## config.mk

```make
export PLATFORM = asap7
export DESIGN_NAME = vga_sync_decoder
export DESIGN_NICKNAME = d
export VERILOG_FILES = /design/src/rtl/vga_sync_decoder.sv
export SDC_FILE = /design/constraint.sdc
export NUM_CORES = 1
export LEC_CHECK = 0
export BUFFER_PORTS_ARGS = -buffer_cell BUFx4_ASAP7_75t_R
export CAP_MARGIN = 10
export CORE_MARGIN = 2.5
export CORE_UTILIZATION = 56
export CORNER = BC
export CTS_BUF_LIST = BUFx4_ASAP7_75t_R BUFx8_ASAP7_75t_R
export DETAILED_ROUTE_END_ITERATION = 8
export PLACE_DENSITY = 0.74
export SETUP_SLACK_MARGIN = 5.0
export SYNTH_ARGS = -nofsm -noshare
export SYNTH_HDL_FRONTEND = slang
export SYNTH_SLANG_ARGS = --single-unit
export TNS_END_PERCENT = 50
```

## constraint.sdc

```tcl
# times in ps, capacitances in fF
create_clock -name clk -period 490 [get_ports clk]
set_input_delay 0 -clock clk [delete_from_list [all_inputs] [get_ports clk]]
set_output_delay 0 -clock clk [all_outputs]
set_load 1 [all_outputs]
```

## src/rtl/vga_sync_decoder.sv

```systemverilog
`default_nettype none
// +----------------------------------------------------------------------------+
// | Module      : vga_sync_decoder                                             |
// | Description : Receive-side VGA timing decoder. Synchronises Hsync/Vsync    |
// |               and vgaRed, measures line and frame periods, locks after     |
// |               LOCK_FRAMES consecutive good frames and reconstructs pixel   |
// |               coordinates and data while locked.                           |
// | Ports       : clk, rst (async, active low)                                 |
// |               Hsync, Vsync (active low), vgaRed[3:0]       -- inputs       |
// |               locked, px_valid, px_x, px_y, px_data,                       |
// |               frame_start, h_period, v_period, sync_err    -- outputs      |
// | Revision    : 1.0  initial release                                         |
// +----------------------------------------------------------------------------+
module vga_sync_decoder #(
  parameter int CLK_DIV     = 4,
  parameter int H_TOTAL     = 801,
  parameter int H_SYNC      = 95,
  parameter int H_BP        = 49,
  parameter int H_ACTIVE    = 640,
  parameter int V_TOTAL     = 526,
  parameter int V_SYNC      = 1,
  parameter int V_BP        = 34,
  parameter int V_ACTIVE    = 480,
  parameter int LOCK_FRAMES = 2
) (
  input  logic        clk,
  input  logic        rst,          // asynchronous, active low
  input  logic        Hsync,
  input  logic        Vsync,
  input  logic [3:0]  vgaRed,
  output logic        locked,
  output logic        px_valid,
  output logic [9:0]  px_x,
  output logic [9:0]  px_y,
  output logic [3:0]  px_data,
  output logic        frame_start,
  output logic [10:0] h_period,
  output logic [10:0] v_period,
  output logic        sync_err
);

  localparam int DIV_W  = (CLK_DIV > 1) ? $clog2(CLK_DIV) : 1;
  localparam int GOOD_W = $clog2(LOCK_FRAMES + 1);

  localparam logic [DIV_W-1:0]  c_div_last    = DIV_W'(CLK_DIV - 1);
  localparam logic [GOOD_W-1:0] c_lock_frames = GOOD_W'(LOCK_FRAMES);
  localparam logic [10:0] c_cnt_max = 11'd2047;
  localparam logic [10:0] c_h_total = 11'(H_TOTAL);
  localparam logic [10:0] c_v_total = 11'(V_TOTAL);
  localparam logic [10:0] c_h_sync  = 11'(H_SYNC);
  localparam logic [10:0] c_v_sync  = 11'(V_SYNC);
  localparam logic [10:0] c_timeout = 11'(2 * H_TOTAL);
  localparam logic [10:0] c_h_start = 11'(H_SYNC + H_BP);
  localparam logic [10:0] c_h_end   = 11'(H_SYNC + H_BP + H_ACTIVE);
  localparam logic [10:0] c_v_start = 11'(V_SYNC + V_BP);
  localparam logic [10:0] c_v_end   = 11'(V_SYNC + V_BP + V_ACTIVE);

  typedef enum logic [1:0] {
    ST_SEARCH = 2'd0,
    ST_TRACK  = 2'd1,
    ST_LOCKED = 2'd2
  } state_t;

  // Input synchronisers; sync lines idle high so reset looks like "no pulse".
  logic       hs_meta_q, hs_sync_q, vs_meta_q, vs_sync_q;
  logic [3:0] red_meta_q, red_sync_q;

  always_ff @(posedge clk or negedge rst) begin
    if (!rst) begin
      hs_meta_q  <= 1'b1;
      hs_sync_q  <= 1'b1;
      vs_meta_q  <= 1'b1;
      vs_sync_q  <= 1'b1;
      red_meta_q <= '0;
      red_sync_q <= '0;
    end else begin
      hs_meta_q  <= Hsync;
      hs_sync_q  <= hs_meta_q;
      vs_meta_q  <= Vsync;
      vs_sync_q  <= vs_meta_q;
      red_meta_q <= vgaRed;
      red_sync_q <= red_meta_q;
    end
  end

  state_t              state_q, state_d;
  logic [DIV_W-1:0]    div_q, div_d;
  logic [GOOD_W-1:0]   good_cnt_q, good_cnt_d;
  logic                hs_prev_q, hs_prev_d, vs_prev_q, vs_prev_d;
  logic [10:0]         h_cnt_q, h_cnt_d, v_cnt_q, v_cnt_d;
  logic [10:0]         h_period_q, h_period_d, v_period_q, v_period_d;
  logic [10:0]         hs_width_q, hs_width_d, vs_width_q, vs_width_d;
  logic                h_armed_q, h_armed_d, frame_bad_q, frame_bad_d;
  logic                locked_q, locked_d, px_valid_q, px_valid_d;
  logic [9:0]          px_x_q, px_x_d, px_y_q, px_y_d;
  logic [3:0]          px_data_q, px_data_d;
  logic                frame_start_q, frame_start_d, sync_err_q, sync_err_d;

  logic        tick, h_fall, h_rise, v_fall, v_rise;
  logic        line_bad, frame_good, timeout;
  logic [10:0] h_cnt_inc, v_cnt_inc, v_line;

  always_comb begin
    tick   = (div_q == c_div_last);
    h_fall = tick &  hs_prev_q & ~hs_sync_q;
    h_rise = tick & ~hs_prev_q &  hs_sync_q;
    v_fall = tick &  vs_prev_q & ~vs_sync_q;
    v_rise = tick & ~vs_prev_q &  vs_sync_q;

    h_cnt_inc = (h_cnt_q == c_cnt_max) ? h_cnt_q : h_cnt_q + 11'd1;
    v_cnt_inc = (v_cnt_q == c_cnt_max) ? v_cnt_q : v_cnt_q + 11'd1;
    // Line count after closing a line on this tick, so a coincident
    // Vsync edge sees the line that just ended.
    v_line    = h_fall ? v_cnt_inc : v_cnt_q;

    div_d         = tick ? '0 : div_q + 1'b1;
    state_d       = state_q;
    good_cnt_d    = good_cnt_q;
    hs_prev_d     = hs_prev_q;
    vs_prev_d     = vs_prev_q;
    h_cnt_d       = h_cnt_q;
    v_cnt_d       = v_cnt_q;
    h_period_d    = h_period_q;
    v_period_d    = v_period_q;
    hs_width_d    = hs_width_q;
    vs_width_d    = vs_width_q;
    h_armed_d     = h_armed_q;
    frame_bad_d   = frame_bad_q;
    px_x_d        = px_x_q;
    px_y_d        = px_y_q;
    px_data_d     = px_data_q;
    px_valid_d    = 1'b0;
    frame_start_d = 1'b0;
    sync_err_d    = 1'b0;
    line_bad      = 1'b0;
    frame_good    = 1'b0;
    timeout       = 1'b0;

    if (tick) begin
      hs_prev_d = hs_sync_q;
      vs_prev_d = vs_sync_q;

      // Position counters hold the position of the current tick: the
      // Hsync edge tick is column 0, the Vsync edge line is row 0.
      if (h_fall) begin
        // The first edge after reset/SEARCH has no valid history to judge.
        line_bad    = h_armed_q && ((h_cnt_inc != c_h_total) || (hs_width_q != c_h_sync));
        h_period_d  = h_cnt_inc;
        h_cnt_d     = '0;
        h_armed_d   = 1'b1;
        frame_bad_d = frame_bad_q | line_bad;
      end else begin
        h_cnt_d = h_cnt_inc;
        timeout = (h_cnt_inc == c_timeout);
      end
      v_cnt_d = v_line;

      if (h_rise) hs_width_d = h_cnt_d;
      if (v_rise) vs_width_d = v_line;

      if (v_fall) begin
        frame_good    = !frame_bad_d && (v_line == c_v_total) && (vs_width_q == c_v_sync);
        v_period_d    = v_line;
        v_cnt_d       = '0;
        frame_bad_d   = 1'b0;
        frame_start_d = 1'b1;
      end

      case (state_q)
        ST_SEARCH: begin
          if (v_fall) begin
            state_d    = ST_TRACK;
            good_cnt_d = '0;
          end
        end
        ST_TRACK: begin
          if (v_fall) begin
            if (frame_good) begin
              good_cnt_d = good_cnt_q + 1'b1;
              if (good_cnt_q + 1'b1 == c_lock_frames) state_d = ST_LOCKED;
            end else begin
              good_cnt_d = '0;
            end
          end
        end
        ST_LOCKED: begin
          if (v_fall && !frame_good) begin
            state_d    = ST_TRACK;
            good_cnt_d = '0;
            sync_err_d = 1'b1;
          end
        end
        default: state_d = ST_SEARCH;
      endcase

      // Loss of Hsync overrides any frame decision on the same tick.
      if (timeout) begin
        state_d    = ST_SEARCH;
        good_cnt_d = '0;
        h_armed_d  = 1'b0;
        sync_err_d = (state_q == ST_LOCKED);
      end

      if ((state_d == ST_LOCKED) &&
          (h_cnt_d >= c_h_start) && (h_cnt_d < c_h_end) &&
          (v_cnt_d >= c_v_start) && (v_cnt_d < c_v_end)) begin
        px_valid_d = 1'b1;
        px_x_d     = 10'(h_cnt_d - c_h_start);
        px_y_d     = 10'(v_cnt_d - c_v_start);
        px_data_d  = red_sync_q;
      end
    end

    locked_d = (state_d == ST_LOCKED);
  end

  always_ff @(posedge clk or negedge rst) begin
    if (!rst) begin
      state_q       <= ST_SEARCH;
      div_q         <= '0;
      good_cnt_q    <= '0;
      hs_prev_q     <= 1'b1;
      vs_prev_q     <= 1'b1;
      h_cnt_q       <= '0;
      v_cnt_q       <= '0;
      h_period_q    <= '0;
      v_period_q    <= '0;
      hs_width_q    <= '0;
      vs_width_q    <= '0;
      h_armed_q     <= 1'b0;
      frame_bad_q   <= 1'b0;
      locked_q      <= 1'b0;
      px_valid_q    <= 1'b0;
      px_x_q        <= '0;
      px_y_q        <= '0;
      px_data_q     <= '0;
      frame_start_q <= 1'b0;
      sync_err_q    <= 1'b0;
    end else begin
      state_q       <= state_d;
      div_q         <= div_d;
      good_cnt_q    <= good_cnt_d;
      hs_prev_q     <= hs_prev_d;
      vs_prev_q     <= vs_prev_d;
      h_cnt_q       <= h_cnt_d;
      v_cnt_q       <= v_cnt_d;
      h_period_q    <= h_period_d;
      v_period_q    <= v_period_d;
      hs_width_q    <= hs_width_d;
      vs_width_q    <= vs_width_d;
      h_armed_q     <= h_armed_d;
      frame_bad_q   <= frame_bad_d;
      locked_q      <= locked_d;
      px_valid_q    <= px_valid_d;
      px_x_q        <= px_x_d;
      px_y_q        <= px_y_d;
      px_data_q     <= px_data_d;
      frame_start_q <= frame_start_d;
      sync_err_q    <= sync_err_d;
    end
  end

  assign locked      = locked_q;
  assign px_valid    = px_valid_q;
  assign px_x        = px_x_q;
  assign px_y        = px_y_q;
  assign px_data     = px_data_q;
  assign frame_start = frame_start_q;
  assign h_period    = h_period_q;
  assign v_period    = v_period_q;
  assign sync_err    = sync_err_q;

endmodule
`default_nettype wire

```

==> results.py <==
metrics = {
    "status": {
        "run_status": "finished, final reports clean",
    },
    "cells_and_area": {
        "layout-drive-gt1-share_pct": 29.11,
        "post_layout_net_count": 816,
        "multi_input_comb_area_um2": 38.91,
        "num-fill-cells": 816,
        "sequential_cell_area_um2": 43.97,
        "final_util_pct": 68.67,
        "antenna_cells_inserted": 0,
        "area_growth_syn_to_layout_pct": 19.65,
    },
    "sta": {
        "skew_ps": 3.972,
        "timing.setup.tns_ps": 0,
        "rsz0062_at_grt": "no",
        "timing.final.crit_period_ps": 395.1,
        "worst-slew-pin-transition_ps": 259.1,
        "timing.final.setup_violations": 0,
        "final-hold-violation-count": 0,
        "timing.final.crit_share_pct": 80.64,
        "max_freq_mhz": 2531,
        "max-slew-margin-rel_pct": 19.02,
        "finalMaxSlewViolations": 0,
    },
    "worst_hold_path": {
        "worstHoldStart": "Vsync",
        "min-delay-path-class": "input port to flip-flop",
    },
    "synthesis": {
        "syn_area_per_cell_um2": 0.1472,
        "synthesis.area_um2": 90.08,
        "syn_inst": 612,
        "postSynthRegisterBits": 116,
        "asyncSetResetFlopFracSynth_pct": 100.0,
        "largest_area_contributor_in_the_netlist": "DFFASRHQNx1_ASAP7_75t_R",
        "synth.yosys.seq_area_share_pct": 48.82,
        "netlist_top_cells_area": "DFFASRHQNx1_ASAP7_75t_R 49%, AO21x1_ASAP7_75t_R 5.3%, AOI21x1_ASAP7_75t_R 4.3%",
        "yosysUniqueCellTypes": 44,
        "synth.yosys.warnings": 1,
        "synth_ff_type": "DFFASRHQNx1_ASAP7_75t_R",
        "synth_top_cell_area_share_pct": 48.82,
    },
    "power": {
        "pwr_density_cell_mw_per_mm2": 6964,
        "max-vdd-ir-drop_uv": 1968,
        "p_leak_nw": 54.42,
    },
    "detailed_routing": {
        "route.vias.total": 6370,
        "drc": 0,
        "wirelength_m2_um": 753,
        "avgRoutedWirePerCell_um": 2.026,
        "length_of_routed_m4_wiring_um": 188,
        "detail_route.iter0.violations": 179,
        "first_pass_iters": 4,
        "postRouteWirelength_um": 1850,
        "avgViaCountPerCell": 6.977,
        "dr_wl_m3_um": 870,
        "antenna_left": 0,
    },
    "floorplanning": {
        "die_w_um": 17.68,
        "die_h_um": 17.68,
        "fp.dieArea_um2": 312.7,
        "core_area_um2": 156.9,
        "floorplan.rows": 46,
        "start_util_pct": 57.39,
        "design.portCount": 58,
    },
    "placement": {
        "place.detailed.hpwl_um": 1318,
        "buffer_ports.inserted": 57,
        "finalWeightedCongestion": 0.5845,
    },
    "run": {
        "drv_cap": 0,
    },
    "clock_tree": {
        "postCtsSetupBuffers": 0,
        "cts_tree": "done",
        "clkLatencyLatePin_ps": 59,
        "max-clock-path-buffers": 2,
        "ctsHtreeMaxLevel": 4,
        "clock-sinks": 116,
        "cts.clk_slew.worst_paths_ps": 12,
        "cts.root.buffer_cell": "BUFx4_ASAP7_75t_R",
        "cts-buffers-inserted": 17,
        "post_cts_resize_count": 0,
    },
    "critical_path": {
        "critPathCaptureType": "flip-flop",
        "path_buf_inv": 0,
        "startpoint_type": "flip-flop",
        "r2r-start": "v_cnt_q[1]",
        "critical_path_class": "flip-flop to flip-flop",
        "cp_slowest_stage_delay_ps": 64,
        "worst_path_most_repeated_cell": "OR4x2_ASAP7_75t_R",
        "cp_slowest_cell": "DFFASRHQNx1_ASAP7_75t_R",
        "crit_path_dat_ps": 447,
        "path_delay_family": "simple AND/OR/NAND/NOR gates",
        "critical_path_required_ps": 542,
        "worst_path_maximum_fanout": 25,
        "reg2reg_setup_slack_ps": 95,
        "worstPathCellList": "OR5x1, OR4x2, OA21x2, AO221x1, OR4x1, OR4x2, AOI22x1, NAND2x2, AO21x2",
        "cp-startpoint": "v_cnt_q[1]",
    },
    "global_route": {
        "grt_first_pass_wirelength_um": 2956,
        "via_count_of_the_first_global_routing_pass": 5501,
        "grt_start_max_net_pins": 111,
        "global_route.usage.total_pct": 7.131,
        "grt_remaining_overflow": 0,
    },
}
[cells in the mapped netlist, types with 2 or more instances]
master                   number
OR4x1_ASAP7_75t_R             8
AND5x1_ASAP7_75t_R           11
OR4x2_ASAP7_75t_R             3
NAND2x2_ASAP7_75t_R           2
OR5x1_ASAP7_75t_R             6
XNOR2x2_ASAP7_75t_R          11
AOI22x1_ASAP7_75t_R           2
BUFx3_ASAP7_75t_R             2
AND2x2_ASAP7_75t_R           37
NOR2x1_ASAP7_75t_R           24
XOR2x2_ASAP7_75t_R            6
AND4x1_ASAP7_75t_R           16
DFFASRHQNx1_ASAP7_75t_R     116
OAI21x1_ASAP7_75t_R          14
OA211x2_ASAP7_75t_R           6
AOI211x1_ASAP7_75t_R          3
OR2x2_ASAP7_75t_R             4
OAI22x1_ASAP7_75t_R           2
BUFx6f_ASAP7_75t_R            6
BUFx4f_ASAP7_75t_R            3
INVx1_ASAP7_75t_R            83
OA21x2_ASAP7_75t_R           33
NOR3x1_ASAP7_75t_R            8
BUFx2_ASAP7_75t_R            21
AND3x1_ASAP7_75t_R           26
AOI21x1_ASAP7_75t_R          33
OR3x1_ASAP7_75t_R            23
AO21x1_ASAP7_75t_R           55
NAND2x1_ASAP7_75t_R          33
[cell type report]
| type | instances | share of cell area (%) |
|---|---|---|
| tap | 92 | 2.489 |
| clock buffer | 22 | 3.504 |
| sequential | 116 | 40.80 |
| inverter | 85 | 3.504 |
| timing repair buffer | 96 | 8.103 |
| clock inverter | 10 | 0.7846 |
| tie | 116 | 4.708 |
| multi-input combinational | 376 | 36.11 |
[placed cells by master (no fill, tap or decap), types with 26 or more instances in the layout]
master	n
AND2x2_ASAP7_75t_R	37
AND3x1_ASAP7_75t_R	26
AO21x1_ASAP7_75t_R	55
AOI21x1_ASAP7_75t_R	33
BUFx2_ASAP7_75t_R	34
BUFx4_ASAP7_75t_R	58
DFFASRHQNx1_ASAP7_75t_R	116
INVx1_ASAP7_75t_R	83
NAND2x1_ASAP7_75t_R	33
OA21x2_ASAP7_75t_R	33
TIEHIx1_ASAP7_75t_R	116
[sequential cells by signal, indices dropped and copies added (netlist names), 2 cells and up]
name        cells
red_sync_q      4
h_period       11
v_period       11
red_meta_q      4
vs_width_q     11
v_cnt_q        11
hs_width_q     11
px_data         4
px_x           10
px_y           10
good_cnt_q      2
h_cnt_q        11
state_q         2
div_q           2
[worst register-to-register path, delay by kind of cell (launching register included)]
kind	cells	stage delay, ps
AND/OR/NAND/NOR	5	206
AO/OA/AOI/OAI	4	119
flip-flops	1	64
[logic make-up (layout without fill, tap and decap cells)]
kind of cell	Yosys count	after routing	synth area share, %
and+or+nand+nor	205	205	21.85
AOI/OAI and AO/OA	154	154	18.32
buffers and inverters	119	213	7.931
DFF	116	116	48.82
xor gates and xnor gates	17	17	3.027
other	1	116	0.04856
[report_power, final]
group	switching, W	internal [W]
sequential	0.0000174	0.000258
combinational	0.0000559	0.0000553
clock	0.000153	0.000210
total	0.000227	0.000524
[what timing repair did]
action                                 CTS  global route
hold buffers                            33             1
setup endpoints to repair                0             0
endpoints found under the hold margin  116             2
[path summary, 6_finish.rpt]
path                               endpoint  cells past startpoint
min in group asynchronous       h_period[9]                      4
worst min register to register    vs_sync_q                      1
worst min-delay path              vs_meta_q                      6
worst max register to register      px_x[9]                      9
max in group asynchronous         vs_meta_q                      4
worst max-delay path                px_x[9]                      9
[per-stage QoR]
stage                     total power (W)  hold slack, ps  cell area, um^2  setup slack [ps]  cells
after floorplan                 0.0003585          -25.79            95.11             155.5    727
after global placement          0.0003842           6.379            100.7             107.3    847
after detailed placement        0.0003852           6.355            100.7             99.81    847
after CTS                       0.0007537           2.871            107.7             95.16    912
after global routing            0.0007749           2.558            107.8             84.26    913
final                           0.0007505           5.858            107.8             94.86    913
[per-layer routing]
| layer | up-vias | share of wire, % | global-route usage, % |
|---|---|---|---|
| M7 | - | 0 | 0 |
| M3 | 388 | 47 | 12.93 |
| M2 | 3594 | 41 | 17.99 |
| M6 | 0 | 0 | 0 |
| M5 | 0 | 2.0 | 1.643 |
| M1 | 2343 | - | - |
| M4 | 45 | 10 | 2.287 |
Note: power is estimated with default switching activity, not from simulation.
